--- config.mk ---
export PLATFORM = ihp-sg13g2
export DESIGN_NAME = clk_ctrl_multi_flat
export DESIGN_NICKNAME = d
export VERILOG_FILES = /design/src/rtl/clk_ctrl_pkg.sv /design/src/rtl/clk_ctrl_multi_if.sv /design/src/rtl/clk_ctrl_div_chan.sv /design/src/rtl/clk_ctrl_multi.sv /design/src/flat_wrapper.sv
export SDC_FILE = /design/constraint.sdc
export NUM_CORES = 1
export LEC_CHECK = 0
export BUFFER_PORTS_ARGS = -buffer_cell sg13g2_buf_1
export CELL_PAD_IN_SITES_DETAIL_PLACEMENT = 0
export CELL_PAD_IN_SITES_GLOBAL_PLACEMENT = 1
export CORE_UTILIZATION = 43
export DETAILED_ROUTE_END_ITERATION = 16
export PLACE_DENSITY_LB_ADDON = 0.1
export SYNTH_ARGS = -nofsm -noshare
export SYNTH_HDL_FRONTEND = slang
export SYNTH_HIERARCHICAL = 1
export SYNTH_SLANG_ARGS = --single-unit
--- constraint.sdc ---
create_clock -name clk -period 2.8 [get_ports clk]
set_input_delay 0.28 -clock clk [delete_from_list [all_inputs] [get_ports clk]]
set_output_delay 0.28 -clock clk [all_outputs]
set_load 0.03 [all_outputs]
--- src/rtl/clk_ctrl_pkg.sv ---
// Shared types and constants for the clk_ctrl_multi clock-management slice.
// Holds the lock FSM encoding, default sizing and the channel-index width helper.
package clk_ctrl_pkg;

    typedef enum logic [1:0] {
        WAIT_LOCK = 2'd0,
        FILTER    = 2'd1,
        RUN       = 2'd2
    } state_e;

    localparam int DEF_DIV_W   = 8;
    localparam int DEF_RST_DIV = 9;

    // A single channel still needs a 1-bit index field on the config port.
    function automatic int ch_width(input int n);
        return (n > 1) ? $clog2(n) : 1;
    endfunction

endpackage

--- src/rtl/clk_ctrl_multi_if.sv ---
// Divider configuration port of clk_ctrl_multi.
// Handshake: a write transfers on every clk edge where cfg_valid && cfg_ready; cfg_ready never depends on cfg_valid.
interface clk_ctrl_multi_if
    import clk_ctrl_pkg::*;
#(
    parameter int CHANNELS = 3,
    parameter int DIV_W    = DEF_DIV_W
) ();

    localparam int CH_W = ch_width(CHANNELS);

    logic            cfg_valid;
    logic            cfg_ready;
    logic [CH_W-1:0] cfg_ch;
    logic [DIV_W-1:0] cfg_div;

    modport master (
        output cfg_valid,
        output cfg_ch,
        output cfg_div,
        input  cfg_ready
    );

    modport slave (
        input  cfg_valid,
        input  cfg_ch,
        input  cfg_div,
        output cfg_ready
    );

endinterface

--- src/rtl/clk_ctrl_div_chan.sv ---
// One clock-enable channel: programmable divider with glitch-free reload at wrap.
// Optional square-wave export is built only when CLK_CTRL_SQUARE_EN is defined.
module clk_ctrl_div_chan
    import clk_ctrl_pkg::*;
#(
    parameter int DIV_W   = DEF_DIV_W,
    parameter int RST_DIV = DEF_RST_DIV
) (
    input  logic             clk,
    input  logic             rst_n,
    input  logic             run,
    input  logic             wr_en,
    input  logic [DIV_W-1:0] wr_div,
`ifdef CLK_CTRL_SQUARE_EN
    output logic             sq,
`endif
    output logic             ce
);

    localparam logic [DIV_W-1:0] RST_DIV_V = DIV_W'(RST_DIV);

    logic [DIV_W-1:0] cnt_q, cnt_d;
    logic [DIV_W-1:0] div_act_q, div_act_d;
    logic [DIV_W-1:0] div_pend_q, div_pend_d;
    logic             pend_q, pend_d;
    logic             ce_q, ce_d;
    logic             wrap;
`ifdef CLK_CTRL_SQUARE_EN
    logic             sq_q, sq_d;
`endif

    always_comb begin
        wrap       = run && (cnt_q == div_act_q);
        cnt_d      = '0;
        ce_d       = 1'b0;
        div_act_d  = div_act_q;
        div_pend_d = div_pend_q;
        pend_d     = pend_q;

        if (run) begin
            if (wrap) begin
                ce_d = 1'b1;
            end else begin
                cnt_d = cnt_q + DIV_W'(1);
            end
        end

        // Reload only at a wrap (or while stopped) so a period is never cut short.
        if (pend_q && (wrap || !run)) begin
            div_act_d = div_pend_q;
            pend_d    = 1'b0;
        end

        // A write landing on the wrap cycle becomes the next pending value.
        if (wr_en) begin
            div_pend_d = wr_div;
            pend_d     = 1'b1;
        end

`ifdef CLK_CTRL_SQUARE_EN
        sq_d = run && (cnt_q <= (div_act_q >> 1));
`endif
    end

    always_ff @(posedge clk or negedge rst_n) begin
        if (!rst_n) begin
            cnt_q      <= '0;
            div_act_q  <= RST_DIV_V;
            div_pend_q <= RST_DIV_V;
            pend_q     <= 1'b0;
            ce_q       <= 1'b0;
`ifdef CLK_CTRL_SQUARE_EN
            sq_q       <= 1'b0;
`endif
        end else begin
            cnt_q      <= cnt_d;
            div_act_q  <= div_act_d;
            div_pend_q <= div_pend_d;
            pend_q     <= pend_d;
            ce_q       <= ce_d;
`ifdef CLK_CTRL_SQUARE_EN
            sq_q       <= sq_d;
`endif
        end
    end

    assign ce = ce_q;
`ifdef CLK_CTRL_SQUARE_EN
    assign sq = sq_q;
`endif

endmodule

--- src/rtl/clk_ctrl_multi.sv ---
// PLL-side clock management: lock qualification, gated downstream reset and CHANNELS clock-enable dividers.
// Defining CLK_CTRL_SQUARE_EN adds the sq[] square-wave outputs for pin export.
module clk_ctrl_multi
    import clk_ctrl_pkg::*;
#(
    parameter int CHANNELS    = 3,
    parameter int DIV_W       = DEF_DIV_W,
    parameter int LOCK_CYCLES = 16,
    parameter int RST_DIV     = DEF_RST_DIV
) (
    input  logic                clk,
    input  logic                rst_n,
    input  logic                pll_lock,
    clk_ctrl_multi_if.slave     cfg,
    output logic                locked,
    output logic                rst_out_n,
    output logic [CHANNELS-1:0] ce,
`ifdef CLK_CTRL_SQUARE_EN
    output logic [CHANNELS-1:0] sq,
`endif
    output state_e              dbg_state
);

    localparam int               CH_W    = ch_width(CHANNELS);
    localparam int               LC_W    = $clog2(LOCK_CYCLES);
    localparam logic [CH_W:0]    CH_LIM  = (CH_W + 1)'(CHANNELS);
    localparam logic [LC_W-1:0]  LC_LAST = LC_W'(LOCK_CYCLES - 1);

    logic [1:0]      lock_sync_q, lock_sync_d;
    logic            lock_s;
    state_e          state_q, state_d;
    logic [LC_W-1:0] lock_cnt_q, lock_cnt_d;
    logic            locked_q, locked_d;
    logic            rst_out_n_q, rst_out_n_d;
    logic            ready_q, ready_d;
    logic            cfg_ready_w;
    logic            cfg_acc;
    logic            run;

    assign lock_sync_d = {lock_sync_q[0], pll_lock};
    assign lock_s      = lock_sync_q[1];
    assign ready_d     = 1'b1;

    always_comb begin
        state_d    = state_q;
        lock_cnt_d = lock_cnt_q;
        case (state_q)
            WAIT_LOCK: begin
                lock_cnt_d = '0;
                if (lock_s) begin
                    state_d = FILTER;
                end
            end
            FILTER: begin
                if (!lock_s) begin
                    state_d    = WAIT_LOCK;
                    lock_cnt_d = '0;
                end else if (lock_cnt_q == LC_LAST) begin
                    state_d = RUN;
                end else begin
                    lock_cnt_d = lock_cnt_q + LC_W'(1);
                end
            end
            RUN: begin
                if (!lock_s) begin
                    state_d = WAIT_LOCK;
                end
            end
            default: begin
                state_d    = WAIT_LOCK;
                lock_cnt_d = '0;
            end
        endcase

        // Both drop together on lock loss; release trails locked by one cycle.
        locked_d    = (state_d == RUN);
        rst_out_n_d = locked_q && (state_d == RUN);
    end

    always_ff @(posedge clk or negedge rst_n) begin
        if (!rst_n) begin
            lock_sync_q <= 2'b00;
            state_q     <= WAIT_LOCK;
            lock_cnt_q  <= '0;
            locked_q    <= 1'b0;
            rst_out_n_q <= 1'b0;
            ready_q     <= 1'b0;
        end else begin
            lock_sync_q <= lock_sync_d;
            state_q     <= state_d;
            lock_cnt_q  <= lock_cnt_d;
            locked_q    <= locked_d;
            rst_out_n_q <= rst_out_n_d;
            ready_q     <= ready_d;
        end
    end

    // Out-of-range channel indices are refused rather than aliased.
    assign cfg_ready_w   = ready_q && ({1'b0, cfg.cfg_ch} < CH_LIM);
    assign cfg.cfg_ready = cfg_ready_w;
    assign cfg_acc       = cfg.cfg_valid && cfg_ready_w;
    assign run           = (state_q == RUN);

    for (genvar i = 0; i < CHANNELS; i++) begin : g_chan
        logic wr_en;
        assign wr_en = cfg_acc && (cfg.cfg_ch == CH_W'(i));

        clk_ctrl_div_chan #(
            .DIV_W   (DIV_W),
            .RST_DIV (RST_DIV)
        ) u_chan (
            .clk    (clk),
            .rst_n  (rst_n),
            .run    (run),
            .wr_en  (wr_en),
            .wr_div (cfg.cfg_div),
`ifdef CLK_CTRL_SQUARE_EN
            .sq     (sq[i]),
`endif
            .ce     (ce[i])
        );
    end

    assign locked    = locked_q;
    assign rst_out_n = rst_out_n_q;
    assign dbg_state = state_q;

endmodule

--- src/flat_wrapper.sv ---
// flat-port wrapper written by rule: the top's interface ports become plain ports
module clk_ctrl_multi_flat import clk_ctrl_pkg::*;
#(
    parameter int CHANNELS    = 3,
    parameter int DIV_W       = DEF_DIV_W,
    parameter int LOCK_CYCLES = 16,
    parameter int RST_DIV     = DEF_RST_DIV
)
  (clk, rst_n, pll_lock, locked, rst_out_n, ce, dbg_state, cfg_cfg_valid, cfg_cfg_ch, cfg_cfg_div, cfg_cfg_ready);
  clk_ctrl_multi_if #(.CHANNELS(CHANNELS), .DIV_W(DIV_W)) cfg_i ();
  input  logic clk;
  input  logic rst_n;
  input  logic pll_lock;
  output logic locked;
  output logic rst_out_n;
  output logic [CHANNELS-1:0] ce;
  output state_e dbg_state;
  input wire logic [$bits(cfg_i.cfg_valid)-1:0] cfg_cfg_valid;
  input wire logic [$bits(cfg_i.cfg_ch)-1:0] cfg_cfg_ch;
  input wire logic [$bits(cfg_i.cfg_div)-1:0] cfg_cfg_div;
  output wire logic [$bits(cfg_i.cfg_ready)-1:0] cfg_cfg_ready;
  assign cfg_i.cfg_valid = cfg_cfg_valid;
  assign cfg_i.cfg_ch = cfg_cfg_ch;
  assign cfg_i.cfg_div = cfg_cfg_div;
  assign cfg_cfg_ready = cfg_i.cfg_ready;
  clk_ctrl_multi #(.CHANNELS(CHANNELS), .DIV_W(DIV_W), .LOCK_CYCLES(LOCK_CYCLES), .RST_DIV(RST_DIV)) u_core (.clk(clk), .rst_n(rst_n), .pll_lock(pll_lock), .cfg(cfg_i), .locked(locked), .rst_out_n(rst_out_n), .ce(ce), .dbg_state(dbg_state));
endmodule
--- ihp-sg13g2_excerpts/config.mk ---
# Some lines of ihp-sg13g2/config.mk
# A value set with ?= is a default, which the design's own settings replace.
export DONT_USE_CELLS += \
sg13g2_lgcp_1 \
sg13g2_sighold \
sg13g2_slgcp_1 \
sg13g2_dfrbp_2
export IO_PLACER_V ?= Metal2
export IO_PLACER_H ?= Metal3
export MIN_ROUTING_LAYER    ?= Metal2
export MAX_ROUTING_LAYER    ?= Metal5
--- ihp-sg13g2_excerpts/tech.lef ---
# Some lines of ihp-sg13g2/lef/sg13g2_tech.lef
LAYER Metal1
  TYPE ROUTING ;
  DIRECTION HORIZONTAL ;
  PITCH 0.42 ;
  WIDTH 0.16 ;
END Metal1
LAYER Metal2
  TYPE ROUTING ;
  DIRECTION VERTICAL ;
  PITCH 0.48 ;
  WIDTH 0.20 ;
END Metal2
LAYER Metal3
  TYPE ROUTING ;
  DIRECTION HORIZONTAL ;
  PITCH 0.42 ;
  WIDTH 0.20 ;
END Metal3
LAYER Metal4
  TYPE ROUTING ;
  DIRECTION VERTICAL ;
  PITCH 0.48 ;
  WIDTH 0.20 ;
END Metal4
LAYER Metal5
  TYPE ROUTING ;
  DIRECTION HORIZONTAL ;
  PITCH 0.42 ;
  WIDTH 0.20 ;
END Metal5
# Some lines of ihp-sg13g2/lef/sg13g2_stdcell.lef
SITE CoreSite
  CLASS CORE ;
  SIZE 0.48 BY 3.78 ;
END CoreSite
--- ihp-sg13g2_excerpts/setRC.tcl ---
# Some lines of ihp-sg13g2/setRC.tcl
# kohm/um and pF/um, for estimates until the routed wires are extracted.
set_layer_rc -layer Metal2 -resistance 2.53519E-03 -capacitance 1.69121E-04
set_layer_rc -layer Metal3 -resistance 1.54329E-03 -capacitance 1.82832E-04
set_layer_rc -layer Metal4 -resistance 6.31424E-04 -capacitance 1.66454E-04
set_layer_rc -layer Metal5 -resistance 6.84051E-04 -capacitance 8.57431E-05
set_wire_rc -signal -resistance 2.07259E-03 -capacitance 1.73072E-04
set_wire_rc -clock -resistance 2.48603E-03 -capacitance 1.44812E-04
--- ihp-sg13g2_excerpts/cells.lib ---
/* An excerpt, not the whole library; the values are those that the flow read. It holds, for a
   selection of cell families, the type with the most total area after synthesis of run 1. It also
   covers part of the worst setup path after synthesis of run 1. Delay tables are given for some
   arcs of that path. Of an arc's conditions, only those that set its delay on the path are kept.
   The other tables are samples, cut to their first index points. Everything else is left out. */
/* ihp-sg13g2/lib/sg13g2_stdcell_typ_1p20V_25C.lib */
library (sg13g2_stdcell_typ_1p20V_25C) {
  delay_model : table_lookup;
  capacitive_load_unit (1,pf);
  leakage_power_unit : "1pW";
  time_unit : "1ns";
  voltage_unit : "1V";
  input_threshold_pct_fall : 50;
  input_threshold_pct_rise : 50;
  nom_temperature : 25;
  nom_voltage : 1.2;
  output_threshold_pct_fall : 50;
  output_threshold_pct_rise : 50;
  slew_lower_threshold_pct_fall : 20;
  slew_lower_threshold_pct_rise : 20;
  slew_upper_threshold_pct_fall : 80;
  slew_upper_threshold_pct_rise : 80;
  operating_conditions (sg13g2_stdcell_typ_1p20V_25C) {
    process : 1;
    temperature : 25;
    voltage : 1.2;
  }
  lu_table_template (TIMING_DELAY_7x7ds1) {
    variable_1 : input_net_transition;
    variable_2 : total_output_net_capacitance;
  }
  power_lut_template (passive_POWER_7x1ds1) {
    variable_1 : input_transition_time;
  }
  cell (sg13g2_a21oi_1) {
    area : 9.072;
    pin (Y) {
      direction : "output";
      function : "!((A1*A2)+B1)";
      max_capacitance : 0.3;
      timing () {
        related_pin : "A2";
        timing_sense : negative_unate;
        timing_type : combinational;
        cell_rise (TIMING_DELAY_7x7ds1) {
          index_1 ("0.0186, 0.0966, 0.174, 0.3294, 0.6408, 1.263, 2.5074");
          index_2 ("0.001, 0.0234, 0.039, 0.0648, 0.108, 0.18, 0.3");
          values ( \
            "0.0549455, 0.186451, 0.276798, 0.42621, 0.675843, 1.09195, 1.7847", \
            "0.0831245, 0.219637, 0.310125, 0.459486, 0.709508, 1.12567, 1.81979", \
            "0.100136, 0.247476, 0.338835, 0.488364, 0.738427, 1.15533, 1.84734", \
            "0.12236, 0.296557, 0.393826, 0.546295, 0.796906, 1.21322, 1.90683", \
            "0.149599, 0.375366, 0.487611, 0.654506, 0.914106, 1.33362, 2.02739", \
            "0.180584, 0.486707, 0.627909, 0.826543, 1.11728, 1.56075, 2.26428", \
            "0.221985, 0.635455, 0.826465, 1.08257, 1.43728, 1.94731, 2.70578" \
          );
        }
      }
    }
    pin (A1) {
      direction : "input";
      capacitance : 0.00301392;
    }
    pin (A2) {
      direction : "input";
      capacitance : 0.00304949;
    }
    pin (B1) {
      direction : "input";
      capacitance : 0.00287829;
    }
  }
  cell (sg13g2_dfrbpq_1) {
    area : 48.9888;
    cell_leakage_power : 510.516;
    pin (Q) {
      direction : "output";
      function : "IQ";
      max_capacitance : 0.3;
    }
    pin (CLK) {
      direction : "input";
      capacitance : 0.00276968;
      internal_power () {
        rise_power (passive_POWER_7x1ds1) {
          index_1 ("0.0186, 0.0966, 0.174");
          values ( \
            "0.0110468, 0.0106605, 0.0106869" \
          );
        }
      }
    }
    pin (D) {
      direction : "input";
      capacitance : 0.00141962;
    }
    pin (RESET_B) {
      direction : "input";
      capacitance : 0.00508666;
    }
    ff (IQ,IQN) {
      clear : "RESET_B'";
      clocked_on : "CLK";
      next_state : "D";
    }
  }
  cell (sg13g2_mux2_1) {
    area : 18.144;
    cell_leakage_power : 246.339;
    pin (X) {
      direction : "output";
      function : "(!S*A0)+(S*A1)";
      max_capacitance : 0.3;
      timing () {
        related_pin : "S";
        timing_sense : negative_unate;
        timing_type : combinational;
        when : "(A0 * !A1)";
        cell_fall (TIMING_DELAY_7x7ds1) {
          index_1 ("0.0186, 0.0966, 0.174, 0.3294, 0.6408, 1.263, 2.5074");
          index_2 ("0.001, 0.0234, 0.039, 0.0648, 0.108, 0.18, 0.3");
          values ( \
            "0.138607, 0.204684, 0.240811, 0.299048, 0.395457, 0.555442, 0.821987", \
            "0.171992, 0.237997, 0.274246, 0.332492, 0.428918, 0.58914, 0.855724", \
            "0.193266, 0.259153, 0.295551, 0.353757, 0.450214, 0.610351, 0.876965", \
            "0.223782, 0.289763, 0.326061, 0.384371, 0.480781, 0.640974, 0.90745", \
            "0.268417, 0.334422, 0.370815, 0.429111, 0.525507, 0.685743, 0.952196", \
            "0.330238, 0.396961, 0.433315, 0.491585, 0.588106, 0.748273, 1.01484", \
            "0.412935, 0.481315, 0.517845, 0.576458, 0.672935, 0.833431, 1.0999" \
          );
        }
      }
    }
    pin (A0) {
      direction : "input";
      capacitance : 0.00278055;
    }
    pin (A1) {
      direction : "input";
      capacitance : 0.00288461;
    }
    pin (S) {
      direction : "input";
      capacitance : 0.00505031;
    }
  }
  cell (sg13g2_nor2_1) {
    area : 7.2576;
    cell_leakage_power : 82.9235;
    pin (Y) {
      direction : "output";
      function : "!(A+B)";
      max_capacitance : 0.3;
    }
    pin (A) {
      direction : "input";
      capacitance : 0.00304068;
    }
    pin (B) {
      direction : "input";
      capacitance : 0.00291906;
    }
  }
  cell (sg13g2_xnor2_1) {
    area : 14.5152;
    cell_leakage_power : 194.767;
    pin (Y) {
      direction : "output";
      function : "!(A^B)";
      max_capacitance : 0.3;
    }
    pin (A) {
      direction : "input";
      capacitance : 0.00562179;
    }
    pin (B) {
      direction : "input";
      capacitance : 0.00508831;
    }
  }
}
Cells and area after synthesis of run 1, for the excerpt's cell types
cells by type
  library cell      count  area (µm²)
  dfrbpq_1          88     4311.0
  mux2_1            48     870.9
  xnor2_1           27     391.9
  nor2_1            27     196.0
  a21oi_1           2      18.1
  other types (23)  104    1039.6
  all cells         296    6827.5

Slew, load and delay along the worst setup path after synthesis of run 1
OpenSTA, ideal clock, no wires.

launch
  path kind = input -> register
  arrival at the input port = 0.2800 ns

arc by arc
  library cell  arc      edges         slew at the input (ns)  output load (pF)  arc delay (ns)  arrival at the output (ns)
  a21oi_1       A2 to Y  fall to rise  0.0000                  0.0326            0.2317          0.5117
  and3_1        C to X   rise to rise  0.2918                  0.0023            0.1814          0.6931
  buf_1         A to X   rise to rise  0.0341                  0.0435            0.1781          0.8712
  mux2_1        S to X   rise to fall  0.1847                  0.0014            0.1966          1.0678

at the end point
  arrival = 1.0678 ns
  required time = 2.6784 ns
  slack = 1.6106 ns

==> flow_summary.ini, run 1 <==
[outcome]
outcome = finished with violations
failing_checks = max-fanout violations

[drt]
via_count = 2127
post_drt_via_cell_ratio = 5.97
drt-initial-drc-count = 74
drt.antenna.violating_nets = 0
drt_first_pass_iters = 5
remaining_drc_errors = 0
drt-wirelength-per-cell_um = 25.5
final_wirelength_um = 9080

[power]
power-per-cell-area_nw_per_um2 = 402
ir_drop_v = 0.00656
total_leakage_power_nw = 516

[clock_tree]
cts.path.max_buffers = 2
worst_skew_pair.late_latency_ns = 0.34
cts_inserted_buffers = 17
holdBufCountCts = 0
post-cts-setup-buffers = 0
post_cts_resize_count = 0
clockRootBuffer = sg13g2_buf_4
cts_num_sinks = 88
path_clk_slew_ns = 0.03
tritoncts = done
ctsHtreeMaxLevel = 4

[grt]
grt_util_metal2_pct = 11.5
grt_start_max_net_pins = 17
number_of_global_route_vias_before_repair = 2420
grt_antenna_before_repair = 0
gr-usage-all-layers_pct = 5.13
globalRoutemetal3Util_pct = 9.25
grt_util_metal4_pct = 0
grt_pass1_wl_um = 15000
global_route_congestion_overflow_total = 0
global_route.peak_usage_layer = Metal2

[logic_synthesis]
syn_nets = 310
yosysWarningCount = 7
synth-simple-area-share_pct = 9.49
compound_gate_fraction_of_synth_area_pct = 2.26
synth-xor-area-share_pct = 9.57
yosys_register_bits = 88
main_combinational_cell_family_by_area_after_synthesis = multiplexers
yosys-mux-area-fraction_pct = 12.8
syn-instance-count = 296
synth_sequential_area_ratio_pct = 63.1
synth_cell_type_count = 28
postSynth.topFlopCell = sg13g2_dfrbpq_1
syn_area_per_cell_sq_um = 23.1
post_synth_design_cell_area_sq_um = 6830

[worst_setup_path]
critPathCaptureType = flop
cp_data_required_time_ns = 3.01
critical_path.startpoint = u_core/g_chan[2].u_chan/cnt_q[0]
cp.arrival_ns = 1.55
r2r_end = u_core/g_chan[2].u_chan/div_act_q[3]
crit_fanout = 8
timing.rr.start = u_core/g_chan[2].u_chan/cnt_q[0]
worstRegToRegCells = 5
worst_setup_path_endpoint = u_core/g_chan[2].u_chan/div_act_q[3]
regToRegSetupSlack_ns = 1.46
setup.worst_path.start_class = flop
crit_type = reg -> reg

[layout]
syn2layout_area_growth_pct = 9.91
finish.net_count = 364
post_route_cells_drive_above_1_share_pct = 6.18
antennaDiodeCount = 0
post-route-util_pct = 49.5

[die]
start_util_pct = 45.1
top_level_pins = 22
tap-cell-count = 0
die_h_um = 161
die_area_sq_um = 25900
fp.dieW_um = 161
core_region_area_sq_um = 15200
fp-row-count = 32

[timing]
worst-slew-pin-transition_ns = 0.305
timing.final.setup_violations = 0
drv_slew = 0
layout_min_cycle_time_ns = 1.34
fanout_violations = 1
tns_ns = 0
rsz0062_at_grt = false
fin_crit_sh_pct = 47.9
report.final.hold_viol_count = 0
maximum_clock_frequency_mhz = 746
clock-skew-final_ns = 0.0113
maxSlewHeadroom_pct = 87.8

[placed_design]
routability_congestion_estimate_from_global_placement = 0.522
io_buffers = 21
total_half_perimeter_wirelength_after_legalization_and_detailed_placement_um = 6710

[worst_hold_path]
type_of_the_tightest_min_delay_check = in -> reg

[run]
drv.max_cap_violation_count = 0
-- worst min path at each step --
stage,start,to,cells past startpoint
after global placement,u_core/lock_sync_q[0],u_core/lock_sync_q[1],0
final,cfg_cfg_div[1],u_core/g_chan[1].u_chan/div_pend_q[1],2
after global routing,cfg_cfg_div[1],u_core/g_chan[1].u_chan/div_pend_q[1],2
after detailed placement,u_core/lock_sync_q[0],u_core/lock_sync_q[1],0
after CTS,pll_lock,u_core/lock_sync_q[0],1
after floorplan,u_core/lock_sync_q[0],u_core/lock_sync_q[1],0
-- Yosys cell counts (2+ instances only) --
library cell	instances	area [sq um]
sg13g2_buf_4	3	43.5
sg13g2_nor2_1	27	196
sg13g2_nand3_1	8	72.6
sg13g2_o21ai_1	4	36.3
sg13g2_xor2_1	18	261
sg13g2_nand2_2	3	32.7
sg13g2_nor3_1	7	63.5
sg13g2_a22oi_1	2	21.7
sg13g2_a21o_1	5	63.5
sg13g2_mux2_1	48	871
sg13g2_and4_1	3	43.5
sg13g2_inv_1	19	103
sg13g2_xnor2_1	27	392
sg13g2_a21oi_1	2	18.1
sg13g2_dfrbpq_1	88	4310
sg13g2_and2_1	4	36.3
sg13g2_nand2_1	9	65.3
sg13g2_buf_1	4	29.0
sg13g2_nand4_1	6	65.3
-- critical path: stages (launching register included) --
cell             delay, ns
sg13g2_dfrbpq_1       0.25
sg13g2_xor2_1         0.13
sg13g2_nand4_1        0.13
sg13g2_o21ai_1        0.28
sg13g2_nand2_2        0.25
sg13g2_mux2_1         0.18
-- area by class of cell --
| type | instances | area, sq um |
|---|---|---|
| tie cells | 1 | 7.26 |
| clock inverters | 8 | 43.5 |
| flip-flops and latches | 88 | 4310 |
| clock buffers | 17 | 392 |
| repair buffers | 42 | 314 |
| multi-input cells | 180 | 2330 |
| fillers | 845 | 7650 |
| inverters | 20 | 111 |
-- stage by stage --
stage	hold slack, ns	total power [mW]	instances	setup WS, ns	instance area [sq um]
after floorplan	0.184	2.20	296	1.61	6830
after global placement	0.184	2.29	330	1.45	7050
after detailed placement	0.190	2.29	330	1.42	7050
after CTS	0.0113	3.04	355	1.45	7490
after global routing	0.139	3.13	356	1.31	7500
final	0.165	3.01	356	1.46	7500
-- placed cells by master (no fill, tap or decap), drive strengths merged, types with 4 or more instances in the layout --
cell type  count
dfrbpq        88
buf           58
mux2          48
inv           28
nor2          27
xnor2         27
xor2          18
nand2         12
nand3          8
nor3           7
nand4          6
a21o           5
and2           4
o21ai          4
-- registers in the layout (all words and copies together) (netlist names), 2 cells and up --
| register | flops |
|---|---|
| u_core/g_chan.u_chan/pend_q | 3 |
| u_core/g_chan.u_chan/ce | 3 |
| u_core/g_chan.u_chan/cnt_q | 24 |
| u_core/lock_sync_q | 2 |
| u_core/g_chan.u_chan/div_pend_q | 24 |
| u_core/g_chan.u_chan/div_act_q | 24 |
| u_core/lock_cnt_q | 4 |
-- metal layers --
metal	wire (um)	vias to the layer above
Metal2	4570	939
Metal1	-	1178
Metal4	26	2
Metal3	4480	8
Metal5	7	-
-- cells by family (layout without fill, tap and decap cells) --
group,Yosys count,after routing
DFF,88,88
AOI/OAI and AO/OA,14,14
other,1,1
buffers and inverters,27,87
xor gates and xnor gates,45,45
and+or+nand+nor,73,73
muxes,48,48
-- report_power, final --
group	total, mW	switching [mW]	internal (mW)
Combinational	0.222	0.0760	0.146
Clock	0.751	0.311	0.439
Sequential	2.04	0.0829	1.96
Power figures use the tool's default switching activity.
==> inputs of run 2 (changes only) <==
- clock period: 2.8 -> 1.1 ns (I/O delays scaled with it)
==> run 2 against run 1 <==
The flow still finishes with violations (max-fanout violations). Cell count grew 13%. Largest cell class unchanged. Final area grew 7.0%. Critical endpoint is now u_core/g_chan[0].u_chan/div_act_q[1]. First-iteration DRC count shrank 15%. Clock power grew to 2.5 times the previous value. Global-route usage grew 0.16 points. Clock-buffer cell count is the same. Flip-flop and latch count is the same. Register-to-register slack lost 1.5 ns. Worst setup slack lost 1.5 ns. Combinational power grew to 2.8 times the previous value. Largest power group unchanged. Wire length grew 4.6%. Critical path depth grew 1.
==> flow_summary.ini, run 2 (same netlist as run 1, synthesis figures left out) <==
[timing]
post-route-worst-setup-slack_ns = 0.00282
drv_slew = 0
rsz0062_at_grt = true
maxSlewHeadroom_pct = 91.7
maximum_clock_frequency_mhz = 911
timing.final.setup_violations = 0
clock-skew-final_ns = 0.00317
worst-slew-pin-transition_ns = 0.209
fanout_violations = 1
fin_crit_sh_pct = 99.7
layout_min_cycle_time_ns = 1.10
report.final.hold_viol_count = 0

[clock_tree]
cts_num_sinks = 88
worst_skew_pair.late_latency_ns = 0.33
cts_inserted_buffers = 17
clockRootBuffer = sg13g2_buf_4
path_clk_slew_ns = 0.03
tritoncts = done
ctsHtreeMaxLevel = 4
cts.path.max_buffers = 2

[layout]
filler_cell_count = 823
post_route_cells_drive_above_1_share_pct = 18.4
layout_commonest_cell = sg13g2_buf_1
layout_common_cells = sg13g2_buf_1, sg13g2_dfrbpq_1, sg13g2_mux2_1
finish.net_count = 411
final_design_area_no_fill_sq_um = 8030
post-route-util_pct = 53.0
syn2layout_area_growth_pct = 17.6
biggestRegsByFlops = u_core/g_chan.u_chan/cnt_q: 24 flops, u_core/g_chan.u_chan/div_act_q: 24 flops, u_core/g_chan.u_chan/div_pend_q: 24 flops
final-instance-count-excl-fill = 403
antennaDiodeCount = 0

[die]
die_h_um = 161
top_level_pins = 22
core_region_area_sq_um = 15200
fp-row-count = 32
die_area_sq_um = 25900
tap-cell-count = 0
start_util_pct = 45.1
fp.dieW_um = 161

[power]
ir_drop_v = 0.0107
power.combinational.fraction_pct = 8.0
pwr-share-clk_pct = 24.6
total_leakage_power_nw = 494
power-per-cell-area_nw_per_um2 = 965
switchingPower_mw = 1.20
sequentialPowerShare_pct = 67.4
internal_power_mw = 6.55
total_power_mw = 7.74
switching_share_pct = 15.5

[placed_design]
dpl.cell_count = 368
dpl-instance-area_sq_um = 7390
routability_congestion_estimate_from_global_placement = 0.498
post-place-ws_ns = -0.0169
io_buffers = 21
total_half_perimeter_wirelength_after_legalization_and_detailed_placement_um = 7240

[grt]
grt_pass1_wl_um = 15700
gr-usage-all-layers_pct = 5.30
global_route_congestion_overflow_total = 0
grt_start_max_net_pins = 17
grt_antenna_before_repair = 0
number_of_global_route_vias_before_repair = 2567

[worst_hold_path]
hold_path.startpoint = cfg_cfg_div[1]
type_of_the_tightest_min_delay_check = in -> reg
hold_end = u_core/g_chan[2].u_chan/div_pend_q[1]
worst_hold_path.num_cells = 2

[worst_setup_path]
crit_fanout = 5
setup.worst_path.start_class = flop
cp_data_required_time_ns = 1.31
regToRegSetupSlack_ns = 0.003
critPathCaptureType = flop
r2r_end = u_core/g_chan[0].u_chan/div_act_q[1]
worstRegToRegCells = 6
cp.arrival_ns = 1.31
crit_type = reg -> reg
timing.rr.start = u_core/g_chan[0].u_chan/cnt_q[1]

[drt]
remaining_drc_errors = 0
drt-wirelength-per-cell_um = 23.6
route.metal3.wl_um = 4490
drt.antenna.violating_nets = 0
drt_first_pass_iters = 4
final_wirelength_um = 9500
highest-signal-layer = Metal4
drt-initial-drc-count = 63
wl_metal2_um = 4910
metal4_wirelength_um = 98
via_count = 2286
post_drt_via_cell_ratio = 5.67

[outcome]
failing_checks = max-fanout violations
outcome = finished with violations

[run]
drv.max_cap_violation_count = 0
run 2: area by class of cell:
| type | instances | area [sq um] | area share (%) |
|---|---|---|---|
| flip-flops and latches | 88 | 4360 | 54.3 |
| tie cells | 1 | 7.26 | 0.0904 |
| inverters | 20 | 111 | 1.38 |
| multi-input cells | 180 | 2330 | 29.0 |
| clock buffers | 17 | 392 | 4.88 |
| repair buffers | 89 | 784 | 9.76 |
| clock inverters | 8 | 43.5 | 0.542 |
run 2: per-layer routing:
| layer | track usage (%) | up-vias |
|---|---|---|
| Metal1 | - | 1278 |
| Metal2 | 12.4 | 994 |
| Metal3 | 9.13 | 14 |
| Metal4 | 0 | 0 |
| Metal5 | 0 | - |
run 2: critical path, cell delays in order (launching register included):
cell and delay (ns):
sg13g2_dfrbpq_1 0.20, sg13g2_xnor2_1 0.11, sg13g2_nand4_1 0.15, sg13g2_o21ai_1 0.17
sg13g2_nand2_2 0.10, sg13g2_buf_8 0.10, sg13g2_mux2_1 0.14
run 2: power by group through the flow:
stage	Clock (mW)	Combinational (mW)	Sequential [mW]
after global routing	2.09	0.690	5.27
after floorplan	0	0.447	5.17
after CTS	1.95	0.600	5.20
final	1.90	0.621	5.22
after global placement	0	0.581	5.24
after detailed placement	0	0.588	5.24
run 2: repair_timing:
item,in CTS,in global routing
setup endpoints to repair,18,46
hold buffers,1,0
pin swaps,1,14
setup buffers,1,8
resized for setup,3,40
hold endpoints to repair,1,0
run 2: metrics by stage:
step / hold slack, ns / setup TNS [ns]
after floorplan: 0.142 / 0
final: 0.0148 / 0
after CTS: 0.0149 / 0
after detailed placement: 0.188 / -0.0762
after global routing: 0.00502 / -1.75
after global placement: 0.187 / -0.0452
run 2: how the worst max path moves through the flow:
stage | from | to | slack (ns) | cells past startpoint
floorplan | u_core/ready_q | u_core/g_chan[1].u_chan/div_pend_q[0] | 0.0006 | 5
finish | u_core/g_chan[0].u_chan/cnt_q[1] | u_core/g_chan[0].u_chan/div_act_q[1] | 0.003 | 6
CTS | u_core/g_chan[1].u_chan/div_act_q[3] | u_core/g_chan[1].u_chan/cnt_q[2] | 0.006 | 6
global placement | u_core/g_chan[1].u_chan/div_act_q[3] | u_core/g_chan[1].u_chan/cnt_q[1] | -0.01 | 6
global route | u_core/g_chan[0].u_chan/cnt_q[6] | u_core/g_chan[0].u_chan/div_act_q[0] | -0.10 | 6
detailed placement | u_core/g_chan[1].u_chan/div_act_q[3] | u_core/g_chan[1].u_chan/cnt_q[2] | -0.02 | 6
==> inputs of run 3 (changes only) <==
- MAX_ROUTING_LAYER: default -> Metal4
==> run 3 against run 2 <==
The flow finishes with violations (max-fanout violations, negative setup slack). Worst setup slack got worse by 0.011 ns. Register-to-register slack about the same. Maximum frequency decreased by 0.97%. Final area down 0.36%. Cell count down 0.50%. Clock skew is 0.00083 ns lower. Sequential power about the same. Critical path type unchanged. Critical endpoint unchanged. Largest cell class unchanged.
==> flow_summary.ini, run 3 (same netlist as run 1, synthesis figures left out) <==
[outcome]
outcome = finished with violations
failing_checks = max-fanout violations, negative setup slack

[timing]
rsz0062_at_grt = true
post-route-worst-setup-slack_ns = -0.00792
hold-worst-slack_ns = 0.0183
clock-skew-final_ns = 0.00234
fanout_violations = 1
maxSlewHeadroom_pct = 91.7
report.final.hold_viol_count = 0
drv_slew = 0
timing.final.setup_violations = 1
fin_crit_sh_pct = 101
maximum_clock_frequency_mhz = 903
layout_min_cycle_time_ns = 1.11
worst-slew-pin-transition_ns = 0.209

[layout]
layout_commonest_cell = sg13g2_buf_1
antennaDiodeCount = 0
multi_input_gate_area_in_the_final_layout_sq_um = 2330
final-instance-count-excl-fill = 401
post-route-util_pct = 52.8
regArea_sq_um = 4360
finish.net_count = 409
syn2layout_area_growth_pct = 17.2
biggestRegsByFlops = u_core/g_chan.u_chan/cnt_q: 24 flops, u_core/g_chan.u_chan/div_act_q: 24 flops, u_core/g_chan.u_chan/div_pend_q: 24 flops
layout_common_cells = sg13g2_buf_1, sg13g2_dfrbpq_1, sg13g2_mux2_1
filler_cell_count = 823
post_route_cells_drive_above_1_share_pct = 17.7

[clock_tree]
cts_num_sinks = 88
clockRootBuffer = sg13g2_buf_4
cts_inserted_buffers = 17
cts.path.max_buffers = 2
worst_skew_pair.late_latency_ns = 0.33
path_clk_slew_ns = 0.03
ctsHtreeMaxLevel = 4
tritoncts = done

[drt]
drt-wirelength-per-cell_um = 23.8
drt.antenna.violating_nets = 0
final_wirelength_um = 9540
via_count = 2278
post_drt_via_cell_ratio = 5.68
drt-initial-drc-count = 61
drt_first_pass_iters = 4
remaining_drc_errors = 0

[die]
core_region_area_sq_um = 15200
fp-row-count = 32
die_h_um = 161
tap-cell-count = 0
top_level_pins = 22
fp.dieW_um = 161
start_util_pct = 45.1
die_area_sq_um = 25900

[power]
power.combinational.fraction_pct = 7.9
total_leakage_power_nw = 495
pwr-share-clk_pct = 24.6
internal_power_mw = 6.54
power-per-cell-area_nw_per_um2 = 967
switchingPower_mw = 1.20
ir_drop_v = 0.0107
switching_share_pct = 15.5
sequentialPowerShare_pct = 67.4

[worst_setup_path]
cp_data_required_time_ns = 1.31
crit_type = reg -> reg
setup.worst_path.start_class = flop
cp_slowest_stage_delay_ns = 0.19
critical-path-slowest-cell = sg13g2_dfrbpq_2
crit_fanout = 5
critPathCaptureType = flop
timing.critical_path.cells = xor2_1, nand4_1, o21ai_1, nand2_2, buf_4, mux2_1
cp.arrival_ns = 1.32

[placed_design]
total_half_perimeter_wirelength_after_legalization_and_detailed_placement_um = 7240
io_buffers = 21
routability_congestion_estimate_from_global_placement = 0.618
dpl.cell_count = 368
post-place-ws_ns = -0.0169

[run]
drv.max_cap_violation_count = 0

[worst_hold_path]
type_of_the_tightest_min_delay_check = in -> reg

[grt]
grt_pass1_wl_um = 15700
grt_start_max_net_pins = 17
grt_antenna_before_repair = 0
global_route_congestion_overflow_total = 0
gr-usage-all-layers_pct = 7.35
number_of_global_route_vias_before_repair = 2584
==> run 3: cell type report <==
type                    instances  share of cell area [%]
repair buffers                 87                    9.50
inverters                      20                    1.38
tie cells                       1                  0.0907
multi-input cells             180                    29.1
clock inverters                 8                   0.544
flip-flops and latches         88                    54.5
clock buffers                  17                    4.90
==> run 3: timing repair <==
action	4_1_cts	5_1_grt
endpoints found under the hold margin	1	0
gates resized for setup	3	36
pin swaps	1	18
hold buffers	1	0
endpoints found under the setup margin	18	46
setup buffers	1	6
cloned	0	0
==> run 3: worst paths after layout <==
check | depth (start not counted) | endpoint | slack [ns] | startpoint
setup / recovery | 6 | u_core/g_chan[0].u_chan/div_act_q[1] | -0.008 | u_core/g_chan[0].u_chan/cnt_q[0]
hold reg to reg | 0 | u_core/lock_sync_q[1] | 0.19 | u_core/lock_sync_q[0]
max in group asynchronous | 3 | u_core/g_chan[2].u_chan/div_pend_q[6] | 0.63 | rst_n
hold / removal | 2 | u_core/g_chan[1].u_chan/div_pend_q[5] | 0.02 | cfg_cfg_div[5]
setup reg to reg | 6 | u_core/g_chan[0].u_chan/div_act_q[1] | -0.008 | u_core/g_chan[0].u_chan/cnt_q[0]
min in group asynchronous | 1 | u_core/g_chan[1].u_chan/div_act_q[1] | 0.08 | rst_n
==> run 3: critical path, delay by kind of cell, from the launching register on <==
family / cells / cell delay (ns)
buffers and inverters: 1 / 0.10
xor gates and xnor gates: 1 / 0.11
AOI/OAI and AO/OA: 1 / 0.19
DFF: 1 / 0.19
muxes: 1 / 0.14
and+or+nand+nor: 2 / 0.25
==> run 3: metrics by stage <==
step                      instance area, sq um   TNS, ns  power (mW)
after floorplan                           6830         0        5.61
after global placement                    7390   -0.0452        5.82
after detailed placement                  7390   -0.0762        5.83
after CTS                                 7860         0        7.75
after global routing                      8000     -1.86        8.04
final                                     8000  -0.00792        7.74
==> run 3: metal layers <==
metal   global-route usage [%]  routed length (um)
Metal5                       -                   0
Metal4                       0                   4
Metal3                    9.13                4480
Metal2                    12.4                5050
==> run 3: power groups by stage <==
stage / Clock, mW / Combinational, mW / Sequential [mW]
floorplan: 0 / 0.447 / 5.17
global placement: 0 / 0.581 / 5.24
detailed placement: 0 / 0.588 / 5.24
CTS: 1.95 / 0.600 / 5.20
global route: 2.09 / 0.682 / 5.27
finish: 1.90 / 0.614 / 5.22
